File: src/rtl/sevenseg_pkg.sv
// Shared types and the hex-to-segment decode table for the multiplexed 7-segment driver.
package sevenseg_pkg;

  typedef logic [6:0] seg_t;

  localparam seg_t SEG_BLANK = 7'h00;

  // Segment order is {a,b,c,d,e,f,g}, active-high.
  function automatic seg_t hex_to_seg(input logic [3:0] nib);
    case (nib)
      4'h0:    return 7'h7E;
      4'h1:    return 7'h30;
      4'h2:    return 7'h6D;
      4'h3:    return 7'h79;
      4'h4:    return 7'h33;
      4'h5:    return 7'h5B;
      4'h6:    return 7'h5F;
      4'h7:    return 7'h70;
      4'h8:    return 7'h7F;
      4'h9:    return 7'h73;
      4'hA:    return 7'h77;
      4'hB:    return 7'h1F;
      4'hC:    return 7'h4E;
      4'hD:    return 7'h3D;
      4'hE:    return 7'h4F;
      default: return 7'h47;
    endcase
  endfunction

endpackage

File: src/rtl/sevenseg_scan_timer.sv
// Slot timing for the scan driver: tick/digit counters, end-of-frame flag and PWM on-window.
module sevenseg_scan_timer #(
  parameter int NUM_DIGITS  = 4,
  parameter int REFRESH_DIV = 1000,
  parameter int BRIGHT_W    = 3,
  parameter int DIG_W       = (NUM_DIGITS > 1) ? $clog2(NUM_DIGITS) : 1
) (
  input  logic                clk,
  input  logic                reset,
  input  logic [BRIGHT_W-1:0] brightness,
  output logic [DIG_W-1:0]    digit,
  output logic                frame_end,
  output logic                on_window
);

  localparam int TICK_W = $clog2(REFRESH_DIV);
  localparam int RD_W   = $clog2(REFRESH_DIV + 1);
  localparam int PROD_W = BRIGHT_W + 1 + RD_W;
  localparam logic [TICK_W-1:0] TICK_LAST  = TICK_W'(REFRESH_DIV - 1);
  localparam logic [DIG_W-1:0]  DIGIT_LAST = DIG_W'(NUM_DIGITS - 1);

  logic [TICK_W-1:0] tick;
  logic              tick_wrap;
  logic              digit_wrap;
  logic [PROD_W-1:0] on_count;

  assign tick_wrap  = (tick == TICK_LAST);
  assign digit_wrap = (digit == DIGIT_LAST);
  assign frame_end  = tick_wrap && digit_wrap;

  always_ff @(posedge clk) begin
    if (reset) begin
      tick  <= '0;
      digit <= '0;
    end else if (tick_wrap) begin
      tick  <= '0;
      digit <= digit_wrap ? '0 : digit + DIG_W'(1);
    end else begin
      tick <= tick + TICK_W'(1);
    end
  end

  // Product is kept at full width so the top brightness code yields exactly REFRESH_DIV.
  assign on_count  = ((PROD_W'(brightness) + PROD_W'(1)) * PROD_W'(REFRESH_DIV)) >> BRIGHT_W;
  assign on_window = (PROD_W'(tick) < on_count);

endmodule

File: src/rtl/sevenseg_scan_driver.sv
// Multiplexed N-digit hex display driver with tear-free frame loading, leading-zero
// blanking, per-digit decimal points, PWM brightness and selectable pin polarity.
module sevenseg_scan_driver
  import sevenseg_pkg::*;
#(
  parameter int NUM_DIGITS     = 4,
  parameter int REFRESH_DIV    = 1000,
  parameter int BRIGHT_W       = 3,
  parameter bit ACTIVE_LOW_SEG = 1'b0,
  parameter bit ACTIVE_LOW_AN  = 1'b0
) (
  input  logic                    clk,
  input  logic                    reset,
  input  logic                    load_valid,
  output logic                    load_ready,
  input  logic [4*NUM_DIGITS-1:0] load_value,
  input  logic [NUM_DIGITS-1:0]   load_dp,
  input  logic                    blank_lz,
  input  logic [BRIGHT_W-1:0]     brightness,
  output logic [6:0]              seg,
  output logic                    dp,
  output logic [NUM_DIGITS-1:0]   an,
  output logic                    frame_done
);

  localparam int DIG_W = (NUM_DIGITS > 1) ? $clog2(NUM_DIGITS) : 1;
  localparam seg_t                  SEG_POL = ACTIVE_LOW_SEG ? 7'h7F : 7'h00;
  localparam logic                  DP_POL  = ACTIVE_LOW_SEG;
  localparam logic [NUM_DIGITS-1:0] AN_POL  = ACTIVE_LOW_AN ? '1 : '0;

  logic [DIG_W-1:0]        digit;
  logic                    frame_end;
  logic                    on_window;
  logic                    xfer;
  logic [4*NUM_DIGITS-1:0] pend_value;
  logic [4*NUM_DIGITS-1:0] disp_value;
  logic [NUM_DIGITS-1:0]   pend_dp;
  logic [NUM_DIGITS-1:0]   disp_dp;
  logic [NUM_DIGITS-1:0]   lz_blank;
  logic                    zero_above;
  logic [3:0]              cur_nib;
  logic                    cur_dp;
  logic                    cur_blank;
  seg_t                    seg_raw;
  logic [NUM_DIGITS-1:0]   an_raw;

  sevenseg_scan_timer #(
    .NUM_DIGITS  (NUM_DIGITS),
    .REFRESH_DIV (REFRESH_DIV),
    .BRIGHT_W    (BRIGHT_W),
    .DIG_W       (DIG_W)
  ) u_timer (
    .clk        (clk),
    .reset      (reset),
    .brightness (brightness),
    .digit      (digit),
    .frame_end  (frame_end),
    .on_window  (on_window)
  );

  assign xfer       = load_valid && load_ready;
  assign frame_done = frame_end;

  // Display only changes at the frame boundary, so a frame is never torn; a load landing
  // on that same edge stays pending for the following frame.
  always_ff @(posedge clk) begin
    if (reset) begin
      pend_value <= '0;
      pend_dp    <= '0;
      disp_value <= '0;
      disp_dp    <= '0;
      load_ready <= 1'b1;
    end else begin
      if (xfer) begin
        pend_value <= load_value;
        pend_dp    <= load_dp;
      end
      if (frame_end) begin
        disp_value <= pend_value;
        disp_dp    <= pend_dp;
      end
      if (xfer) begin
        load_ready <= 1'b0;
      end else if (frame_end) begin
        load_ready <= 1'b1;
      end
    end
  end

  always_comb begin
    lz_blank   = '0;
    zero_above = 1'b1;
    for (int i = NUM_DIGITS - 1; i > 0; i--) begin
      zero_above  = zero_above && (disp_value[4*i +: 4] == 4'h0);
      lz_blank[i] = blank_lz && zero_above;
    end
  end

  always_comb begin
    cur_nib   = disp_value[3:0];
    cur_dp    = disp_dp[0];
    cur_blank = 1'b0;
    an_raw    = '0;
    for (int i = 0; i < NUM_DIGITS; i++) begin
      if (digit == DIG_W'(i)) begin
        cur_nib   = disp_value[4*i +: 4];
        cur_dp    = disp_dp[i];
        cur_blank = lz_blank[i];
        an_raw[i] = on_window;
      end
    end
    seg_raw = cur_blank ? SEG_BLANK : hex_to_seg(cur_nib);
  end

  // Polarity is applied only at the pins, so idle levels follow it as well.
  always_ff @(posedge clk) begin
    if (reset) begin
      seg <= SEG_POL;
      dp  <= DP_POL;
      an  <= AN_POL;
    end else begin
      seg <= seg_raw ^ SEG_POL;
      dp  <= cur_dp ^ DP_POL;
      an  <= an_raw ^ AN_POL;
    end
  end

endmodule
File: config.mk
export PLATFORM = asap7
export DESIGN_NAME = sevenseg_scan_driver
export DESIGN_NICKNAME = d
export VERILOG_FILES = /design/src/rtl/sevenseg_pkg.sv /design/src/rtl/sevenseg_scan_timer.sv /design/src/rtl/sevenseg_scan_driver.sv
export SDC_FILE = /design/constraint.sdc
export NUM_CORES = 1
export LEC_CHECK = 0
export BUFFER_PORTS_ARGS = -buffer_cell BUFx2_ASAP7_75t_R
export CAP_MARGIN = 20
export CELL_PAD_IN_SITES_DETAIL_PLACEMENT = 1
export CELL_PAD_IN_SITES_GLOBAL_PLACEMENT = 1
export CORE_UTILIZATION = 47
export CORNER = BC
export DETAILED_ROUTE_END_ITERATION = 8
export HOLD_SLACK_MARGIN = 15.0
export PLACE_DENSITY = 0.85
export SKIP_CTS_REPAIR_TIMING = 1
export SLEW_MARGIN = 20
export SYNTH_ARGS = -nofsm -noshare
export SYNTH_HDL_FRONTEND = slang
export SYNTH_SLANG_ARGS = --single-unit
File: constraint.sdc
# times in ps, capacitances in fF
create_clock -name clk -period 255 [get_ports clk]
set_clock_uncertainty 15 [all_clocks]
set_input_delay 38.25 -clock clk [delete_from_list [all_inputs] [get_ports clk]]
set_output_delay 38.25 -clock clk [all_outputs]
set_load 5 [all_outputs]
# [After elaboration in Yosys (flattened, before gate mapping)]
# Memories as Yosys holds them, arrays and structs flattened. A register that Yosys moved wholly into a read port is not among the register bits.
# Cells that the tools add are included.
[word_totals] inputBits=27 rom_bits=112 memories=1 register_bits=58
[mem_list] memory="(no name shown)" words=16 word_bits=7 read_ports=1 rd_ports_with_merged_regs=1 write_ports=0 line="sevenseg_pkg.sv:10" text="case (nib)"
[classes] n_reduce_logical=18 n_lt_le_gt_ge=1 add_sub_neg=3 n_mul=1 bitwise_logic=4 n_mux=12 n_eq_ne=4
[ops] op="$mul A14 B7 Y11 const B" n=1
[ops] op="$logic_not A4 Y1" n=3
[ops] op="$mux W4" n=3
[ops] op="$reduce_or A2 Y1" n=6
[ops] op="$lt A10 B11 Y1" n=1
[ops] op="$add A10 B1 Y10 const B" n=1
[ops] op="$eq A10 B10 Y1 const B" n=1
[ops] op="$mux W1" n=8
[ops] op="$logic_and A1 B1 Y1" n=7
[ops] op="$add A3 B1 Y4 const B" n=1
[ops] op="$eq A2 B2 Y1 const B" n=2
[ops] op="$not A1 Y1" n=4
[ops] op="$add A2 B1 Y2 const B" n=1
[ops] op="$eq A2 B1 Y1 const B" n=1
[ops] op="$logic_not A2 Y1" n=1
[ops] op="$mux W2" n=1
[ops] op="$reduce_bool A2 Y1" n=1

# [Logic depth before layout (Yosys ltp)]
# Gate-level depths: netlist of run 1.
[depth] ltp_word=8 mapped_depth=7

# [Hierarchy]
# A second synthesis of run 1 with hierarchy kept.
[unflattened] cells_unflattened=349 hier_area_um2=46.962
[modules_own_cells] mod="sevenseg_scan_driver" seq_area_each_um2=15.455 cells_each=268 area_per_inst_um2=36.421 n_inst=1
[modules_own_cells] mod="sevenseg_scan_timer" seq_area_each_um2=3.499 cells_each=81 area_per_inst_um2=10.541 n_inst=1

# [Worst setup path after synthesis of run 1]
# Ideal clock, no wire load.
[synth_timing] kind="flip-flop to flip-flop" start="register u_timer.tick[0]" end="register disp_dp[0]" setup_time_ps=10.1 stages_incl_launch_ff=7 slack_ps=32.3 synth_period_minus_slack_ps=222.7 arrival_time_ps=197.7 path_cell_list="DFFHQNx1 -> OR3x1 -> OR5x1 -> OR3x1 -> BUFx6f -> BUFx12f -> OA211x2"
[synth_via] elab_chain_len=2
[synth_lines] element="from (decl)" line="sevenseg_scan_timer.sv:22" text="logic [TICK_W-1:0] tick;"
[synth_lines] element="from (signal assigned)" line="sevenseg_scan_timer.sv:39" text="tick <= tick + TICK_W'(1);"
[synth_lines] element="$eq A10 B10 Y1" line="sevenseg_scan_timer.sv:27" text="assign tick_wrap = (tick == TICK_LAST);"
[synth_lines] element="$logic_and A1 B1 Y1" line="sevenseg_scan_timer.sv:29" text="assign frame_end = tick_wrap && digit_wrap;"
[synth_lines] element="to (signal assigned)" line="sevenseg_scan_driver.sv:80" text="disp_dp <= pend_dp;"
[synth_lines] element="to (decl)" line="sevenseg_scan_driver.sv:38" text="logic [NUM_DIGITS-1:0] disp_dp;"
# Every way passes these cells.
# A chain may end at the register's enable or synchronous reset.

# [Worst setup path after layout of run 1]
[layout_timing] start="register u_timer.tick[7]" end="output port frame_done"
[layout_via] elab_chain_len=2
[layout_lines] element="$eq A10 B10 Y1" line="sevenseg_scan_timer.sv:27"
[layout_lines] element="$logic_and A1 B1 Y1" line="sevenseg_scan_timer.sv:29"
[layout_lines] element="to (decl)" line="sevenseg_scan_driver.sv:23" text="output logic frame_done"
# Every way passes these cells.

==> reports/metrics.cfg, run 1 <==
[clock_network]
cts-root-buf = BUFx2
cts_tree = built
clock_sinks = 65
clock_latency_ps = 45
htreeDepth = 3
numCtsBuffers = 9
cts_max_path_buffers = 2
path_clk_slew_ps = 25

[floorplanning]
num_rows = 36
start_util_pct = 48.09
die_h_um = 11.91
die_w_um = 11.91
fp.dieArea_um2 = 141.9
core_area_um2 = 96.05
io_pins = 41

[sta]
hold_violations = 0
min_period_over_period_pct = 99.60
slew_headroom_pct = 75.17
holdWs_ps = 16.99
final.setup.tns_ps = 0
setup_ws_ps = 1.019
timing.fmax_ghz = 3.937
post-route-min-period_ps = 254.0
maxSlewViolCount = 0
finalSetupViolCount = 0
rsz0062_at_grt = true
tightestPinTransition_ps = 79.45

[layout]
nNetsFinal = 463
multi_input_area_um2 = 23.52
num_antenna_cells = 0
utilization_pct = 58.04
nFillCells = 704
ff_latch_area_um2 = 19.01
area_delta_synth_final_pct = 20.71
layout-drive-gt1-share_pct = 48.18

[critical_path]
cp.buffers_inverters = 2
cp_top_family = simple AND/OR/NAND/NOR gates
critPathMaxStageDelay_ps = 50
worstPathArrival_ps = 201
crit_fanout = 4
startpoint_type = flop
worstPathRequired_ps = 202
cp-end-kind = primary output
path_cells = OR4x1 -> OR4x1 -> OR3x1 -> INVx1 -> BUFx3
cp_common_cell = OR4x1
criticalPathCategory = flop to primary output
crit_slowest_cell = DFFHQNx2

[grt]
track_usage_pct = 7.277
grt_max_degree = 41
grt_pass1_vias = 3161
grt_pass1_wl_mm = 1.348
overflow = 0

[power]
power_density_nw_per_um2 = 14520
irDropWorstVdd_v = 0.006296
leakagePower_nw = 35.93
finalPower_w = 0.0008093

[yosys]
synthDistinctLibCells = 34
syn_nets = 376
synth.avg_cell_area_um2 = 0.1323
synth_area_um2 = 46.19
synth_top_area_cell = DFFHQNx1
netlist.area_leader.share_pct = 41.04
ys_top_cells_by_area = DFFHQNx1 41%, OA211x2 13%, NAND2x1 9.8%
synth-seq-cells = 65
syn-instance-count = 349
ys_seq_area_share_pct = 41.04
synthArstFlopShare_pct = 0
yosys_warnings = 1
synth_flop_cell = DFFHQNx1

[route]
drt-total-wl_um = 893
m3WireLength_um = 468
wl_m2_um = 343
dr.pass1.iters = 3
vias = 3456
drc_errors = 0
via_per_inst = 6.750
route.m4.wl_um = 59
drtIter0Drc = 101
avgRoutedWirePerCell_um = 1.744
antenna_left = 0

[hold_path]
hold_class = input pin to flop

[placement]
pre_cts_ws_ps = 24.02
port_buffers = 40
post-dp-hpwl_um = 598.6
gp_congestion = 0.5469

[job]
cap_violations = 0

[run_status]
status = finished, final reports clean

[layout by cell type (no fill, tap or decap), types with 2 or more instances in the layout]
| cell type | synthesis | layout |
|---|---|---|
| OR5x1 | 2 | 2 |
| AO221x1 | 2 | 2 |
| AO21x1 | 15 | 15 |
| MAJx2 | 2 | 2 |
| BUFx12 | 0 | 2 |
| AOI221x1 | 4 | 4 |
| NOR2x1 | 8 | 8 |
| BUFx2 | 17 | 93 |
| BUFx6f | 1 | 2 |
| BUFx3 | 3 | 14 |
| AOI211x1 | 5 | 5 |
| XNOR2x2 | 2 | 2 |
| OA21x2 | 7 | 7 |
| OA211x2 | 50 | 50 |
| XOR2x2 | 2 | 2 |
| OR3x1 | 9 | 9 |
| INVx1 | 40 | 40 |
| OR4x1 | 8 | 8 |
| AND2x2 | 20 | 20 |
| NAND2x1 | 52 | 52 |
| AND3x1 | 9 | 9 |
| DFFHQNx2 | 0 | 4 |
| OAI21x1 | 3 | 3 |
| AO211x2 | 3 | 3 |
| DFFHQNx1 | 65 | 61 |
| AND5x1 | 4 | 4 |
| AND4x1 | 3 | 3 |
| OR2x2 | 5 | 5 |
[cells in the mapped netlist, types with 4 or more instances]
| cell type | n |
|---|---|
| AND2x2 | 20 |
| AND3x1 | 9 |
| AND5x1 | 4 |
| AO21x1 | 15 |
| AOI211x1 | 5 |
| AOI221x1 | 4 |
| BUFx2 | 17 |
| DFFHQNx1 | 65 |
| INVx1 | 40 |
| NAND2x1 | 52 |
| NOR2x1 | 8 |
| OA211x2 | 50 |
| OA21x2 | 7 |
| OR2x2 | 5 |
| OR3x1 | 9 |
| OR4x1 | 8 |
[metal layers]
metal / share of wire (%) / vias to the layer above / track usage [%]
M2: 38 / 1896 / 15.03
M1: - / 1394 / -
M6: 0 / 0 / 0
M5: 2.5 / 0 / 2.246
M7: 0 / - / 0
M3: 52 / 141 / 15.43
M4: 6.6 / 25 / 2.632
[worst reg2reg max path, stage delays in order (launching register included)]
cell	delay (ps)
DFFHQNx2	51
BUFx3	19
OR3x1	20
OR5x1	38
OR3x1	25
BUFx6f	23
NAND2x1	16
AO21x1	14
BUFx2	13
[flip-flops by register name, summed over array words and instances, names as in the netlist]
name           cells
load_ready         1
pend_dp            4
u_timer.digit      2
u_timer.tick      10
pend_value        16
dp                 1
an                 4
disp_value        16
disp_dp            4
seg                7
[final timing paths]
kind | start | endpoint | slack (ps) | depth (start not counted)
worst max-delay path | u_timer.tick[7]$_SDFF_PP0_ | frame_done | 1 | 5
worst min-delay path | reset | u_timer.digit[1]$_SDFFE_PP0P_ | 17 | 5
worst max register to register | u_timer.tick[8]$_SDFF_PP0_ | load_ready$_SDFFE_PP1P_ | 17 | 8
worst min register to register | disp_dp[1]$_SDFFE_PP0P_ | dp$_SDFF_PP0_ | 23 | 1
[area by class of cell]
type	instances	area share, %
timing repair buffer	98	13.44
inverter	41	3.243
sequential	65	34.10
multi-input combinational	221	42.18
tap	72	3.766
clock buffer	15	3.269
[stage by stage]
stage | instances | area (µm²)
after floorplan | 349 | 46.19
after global placement | 448 | 50.20
after detailed placement | 448 | 50.20
after CTS | 463 | 52.02
after global routing | 512 | 55.75
final | 512 | 55.75
[report_power, final]
group	internal, W	total (W)	leakage [nW]	switching, W
Combinational	0.0000540	0.0000984	23.8	0.0000443
Sequential	0.000397	0.000404	10.7	0.00000773
Clock	0.000171	0.000307	1.48	0.000136
[cell families after synthesis]
| logic type | synth area share, % |
|---|---|
| simple gates | 23.45 |
| compound gates | 25.51 |
| flops | 41.04 |
| buf+inv | 8.049 |
| xor+xnor | 1.389 |
| fa+ha+maj | 0.5682 |
Note: power is estimated with default switching activity, not from simulation.
==> run 2, diff against run 1 <==
- ABC_AREA: default -> 1
- CORE_UTILIZATION: 47 -> 46
- PLACE_DENSITY: 0.85 -> 0.84
- REMOVE_ABC_BUFFERS: default -> 1
==> reports/metrics.cfg, run 2 <==
[grt]
track_usage_pct = 7.289
grt_pass1_wl_mm = 1.451
overflow = 0
grt_pass1_vias = 3372
grt_max_degree = 24

[yosys]
synth_top_area_cell = DFFHQNx1
syn-instance-count = 410
synth_area_um2 = 50.11
ys_seq_area_share_pct = 37.82
ys_top_cells_by_area = DFFHQNx1 38%, AOI21x1 8.8%, NOR2x1 8.2%
yosysMostFrequentCell = DFFHQNx1
synthArstFlopShare_pct = 0
synthDistinctLibCells = 31
netlist.area_leader.share_pct = 37.82
synth_flop_cell = DFFHQNx1
synth_common_cells = 65 x DFFHQNx1, 48 x INVx1, 47 x NOR2x1
synth-seq-cells = 65
yosys_warnings = 1
synth.avg_cell_area_um2 = 0.1222

[sta]
min_period_over_period_pct = 99.10
tightestPinTransition_ps = 88.36
slew_headroom_pct = 72.39
hold_violations = 0
finalSetupViolCount = 0
setup_ws_ps = 2.287
timing.fmax_ghz = 3.957
final.setup.tns_ps = 0
post-route-min-period_ps = 252.7
holdWs_ps = 15.95
maxSlewViolCount = 0
rsz0062_at_grt = true

[route]
avgRoutedWirePerCell_um = 1.552
dr.pass1.iters = 3
vias = 3530
drt-total-wl_um = 908
drc_errors = 0
antenna_left = 0
via_per_inst = 6.034
drtIter0Drc = 27

[clock_network]
htreeDepth = 3
clock_latency_ps = 46
clock_sinks = 65
cts_max_path_buffers = 2
path_clk_slew_ps = 24
cts_tree = built
cts-root-buf = BUFx2
numCtsBuffers = 9

[layout]
nNetsFinal = 533
reg.largest.list = disp_value (16), pend_value (16), u_timer.tick (10)
final_common_cell = BUFx2
area_delta_synth_final_pct = 20.75
layout-drive-gt1-share_pct = 34.18
nFillCells = 824
final_cell_mix = 92 x BUFx2, 63 x DFFHQNx1, 46 x INVx1, 45 x NOR2x1, 43 x NAND2x1
ff_latch_area_um2 = 18.98
multi_input_area_um2 = 27.31
num_antenna_cells = 0

[critical_path]
cp.buffers_inverters = 4
startpoint_type = flop
rr_worst_depth = 8
cp_common_cell = INVx2
crit_fanout = 5
path_cells = INVx2 -> NAND2x1 -> NOR2x1 -> AND3x2 -> NAND2x2 -> INVx2 -> NAND2x2 -> INVx2 -> BUFx6f
worstPathRequired_ps = 202
path_depth = 9
worstPathArrival_ps = 199
cp-end-kind = primary output
critPathMaxStageDelay_ps = 46
criticalPathCategory = flop to primary output
crit_slowest_cell = DFFHQNx1
cp_top_family = simple AND/OR/NAND/NOR gates

[floorplanning]
die_h_um = 12.44
num_rows = 38
fp.dieArea_um2 = 154.7
start_util_pct = 47.11
die_w_um = 12.44
core_area_um2 = 106.4
io_pins = 41

[placement]
port_buffers = 40
pre_cts_ws_ps = 17.16
gp_congestion = 0.5678
post-dp-hpwl_um = 668.9

[power]
irDropWorstVdd_v = 0.006442
power_density_nw_per_um2 = 12880
leakagePower_nw = 38.48

[hold_path]
hold_depth = 5
hold_class = input pin to flop

[run_status]
status = finished, final reports clean

[job]
cap_violations = 0

run 2: layout make-up:
type / instances / area share (%)
Sequential cell: 65 / 31.37
Timing Repair Buffer: 103 / 13.20
Clock buffer: 13 / 2.506
Tap cell: 76 / 3.663
Inverter: 53 / 4.000
Multi-Input combinational cell: 274 / 45.13
Clock inverter: 1 / 0.1205
run 2: logic make-up after synthesis:
logic type / synth area share (%)
compound gates: 22.49
xor+xnor: 1.338
buf+inv: 8.059
flops: 37.82
simple gates: 30.29
run 2: final timing paths:
| path | slack, ps | from | end |
|---|---|---|---|
| worst min-delay path | 16 | reset | an[2]$_SDFF_PP0_ |
| worst max-delay path | 2 | u_timer.tick[8]$_SDFF_PP0_ | frame_done |
| worst min register to register | 22 | load_ready$_SDFFE_PP1P_ | load_ready$_SDFFE_PP1P_ |
| worst max register to register | 13 | u_timer.digit[1]$_SDFFE_PP0P_ | seg[3]$_SDFF_PP0_ |
run 2: metrics by stage:
| stage | utilization, % | area, µm² | power [W] | std cells |
|---|---|---|---|---|
| finish | 56.88 | 60.51 | 0.0007795 | 585 |
| global route | 56.88 | 60.51 | 0.0007994 | 585 |
| CTS | 52.89 | 56.26 | 0.0007681 | 533 |
| detailed placement | 51.40 | 54.68 | 0.0005017 | 519 |
| global placement | 51.40 | 54.68 | 0.0005002 | 519 |
| floorplan | - | 48.46 | 0.0004758 | 392 |
run 2: tightest hold or removal path: stages:
cell and delay [ps]:
BUFx2 10, BUFx2 15, AOI221x1 10, OAI21x1 9
NOR2x1 7
run 2: layer usage:
layer / part of all wire [%] / routed length [µm] / up-vias / global-route usage [%]
M3: 50 / 455 / 106 / 14.94
M5: 2.4 / 22 / 0 / 1.905
M6: 0 / 0 / 0 / 0
M7: 0 / 0 / - / 0
M1: - / - / 1509 / -
M2: 41 / 369 / 1889 / 15.70
M4: 6.6 / 60 / 26 / 3.000
run 2: where the power goes:
part / switching (W) / leakage, nW / internal [W]
Clock: 0.000136 / 1.26 / 0.000141
Sequential: 0.00000835 / 10.6 / 0.000395
Combinational: 0.0000475 / 26.6 / 0.0000514
==> run 3, diff against run 2 <==
- CAP_MARGIN: 20 -> default
- CELL_PAD_IN_SITES_GLOBAL_PLACEMENT: 1 -> 2
- CORE_UTILIZATION: 46 -> 38
==> reports/metrics.cfg, run 3 (synthesis results as in run 2) <==
[run_status]
status = finished, final reports clean

[layout]
reg.largest.list = disp_value (16), pend_value (16), u_timer.tick (10)
nNetsFinal = 538
final_cell_mix = 84 x BUFx2, 63 x DFFHQNx1, 46 x INVx1, 45 x NOR2x1, 42 x NAND2x1
num_antenna_cells = 0
fin_area_um2 = 61.51
area_delta_synth_final_pct = 22.75
utilization_pct = 47.38
multi_input_area_um2 = 27.37
final_common_cell = BUFx2
layout-drive-gt1-share_pct = 35.27
ff_latch_area_um2 = 18.98
nFillCells = 940

[critical_path]
crit_fanout = 6
cp-end-kind = primary output
worstPathRequired_ps = 202
worstPathArrival_ps = 191
startpoint_type = flop
criticalPathCategory = flop to primary output

[power]
leakagePower_nw = 39.33
finalPower_w = 0.0008071
irDropWorstVdd_v = 0.003667
power_density_nw_per_um2 = 13120

[floorplanning]
num_rows = 42
start_util_pct = 38.60
die_w_um = 13.48
fp.dieArea_um2 = 181.8
io_pins = 41
core_area_um2 = 129.8
die_h_um = 13.48

[sta]
hold_violations = 0
maxSlewViolCount = 0
finalSetupViolCount = 0
timing.fmax_ghz = 4.088
tightestPinTransition_ps = 117.2
rsz0062_at_grt = false
slew_headroom_pct = 63.37
post-route-min-period_ps = 244.6
min_period_over_period_pct = 95.94

[route]
drtIter0Drc = 62
drt-total-wl_um = 910
antenna_left = 0
drc_errors = 0
vias = 3506
via_per_inst = 5.843
avgRoutedWirePerCell_um = 1.517
m3WireLength_um = 430
wl_m2_um = 403
route.m4.wl_um = 54
dr.pass1.iters = 2

[placement]
post-dp-hpwl_um = 685.8
gp_congestion = 0.5405
port_buffers = 40
detailed_place.area_um2 = 55.14

[clock_network]
clock_latency_ps = 46
cts_max_path_buffers = 2
cts_tree = built
numCtsBuffers = 9
clock_sinks = 65
path_clk_slew_ps = 17
htreeDepth = 3
cts-root-buf = BUFx4

[job]
cap_violations = 0

[grt]
gr-usage-m3_pct = 12.40
grt_pass1_vias = 3355
grt.busiest_layer = M2
grt_max_degree = 25
overflow = 0
use_m2_pct = 14.43
grt_pass1_wl_mm = 1.499
grt_use_m4_pct = 2.318
track_usage_pct = 6.412

[hold_path]
hold_class = input pin to flop

[run 3: through the flow]
step                      hold slack (ps)  std cells  TNS, ps  setup WS (ps)
after floorplan                     17.98        392   -893.8         -48.10
after global placement              21.06        529        0          29.30
after detailed placement            21.96        529        0          25.53
after CTS                          -1.512        545   -25.53         -25.53
after global routing                17.76        600        0        0.02413
final                               18.64        600        0          10.35
[run 3: layout make-up]
| class | count | share of cell area (%) |
|---|---|---|
| inverter | 53 | 3.935 |
| multi-input combinational | 274 | 44.49 |
| timing repair buffer | 108 | 13.77 |
| clock buffer | 13 | 2.560 |
| clock inverter | 3 | 0.4029 |
| tap | 84 | 3.982 |
| sequential | 65 | 30.86 |
[run 3: metal layers]
layer	share of wire, %	up-vias
M1	-	1520
M2	44	1868
M3	47	91
M4	5.9	27
M5	2.3	0
M6	0	0
M7	0	-
[run 3: worst max-delay path, stage by stage (launching register included)]
cell and delay [ps]:
DFFHQNx1 40, INVx2 13, NAND2x2 13, NOR2x1 8, AND3x2 15, NAND2x2 9
INVx2 8, NAND2x2 13, INVx2 9, BUFx6f 15
[run 3: path summary, 6_finish.rpt]
| check | startpoint | to | cells past startpoint | slack (ps) |
|---|---|---|---|---|
| min reg2reg | load_ready$_SDFFE_PP1P_ | load_ready$_SDFFE_PP1P_ | 1 | 22 |
| min | reset | u_timer.tick[2]$_SDFF_PP0_ | 4 | 19 |
| max | u_timer.tick[7]$_SDFF_PP0_ | frame_done | 9 | 10 |
| max reg2reg | u_timer.digit[0]$_SDFFE_PP0P_ | seg[3]$_SDFF_PP0_ | 8 | 27 |
[run 3: report_power, final]
part | internal, W | switching [W]
Combinational | 0.0000526 | 0.0000480
Sequential | 0.000397 | 0.00000801
Clock | 0.000158 | 0.000144
Total | 0.000607 | 0.000200
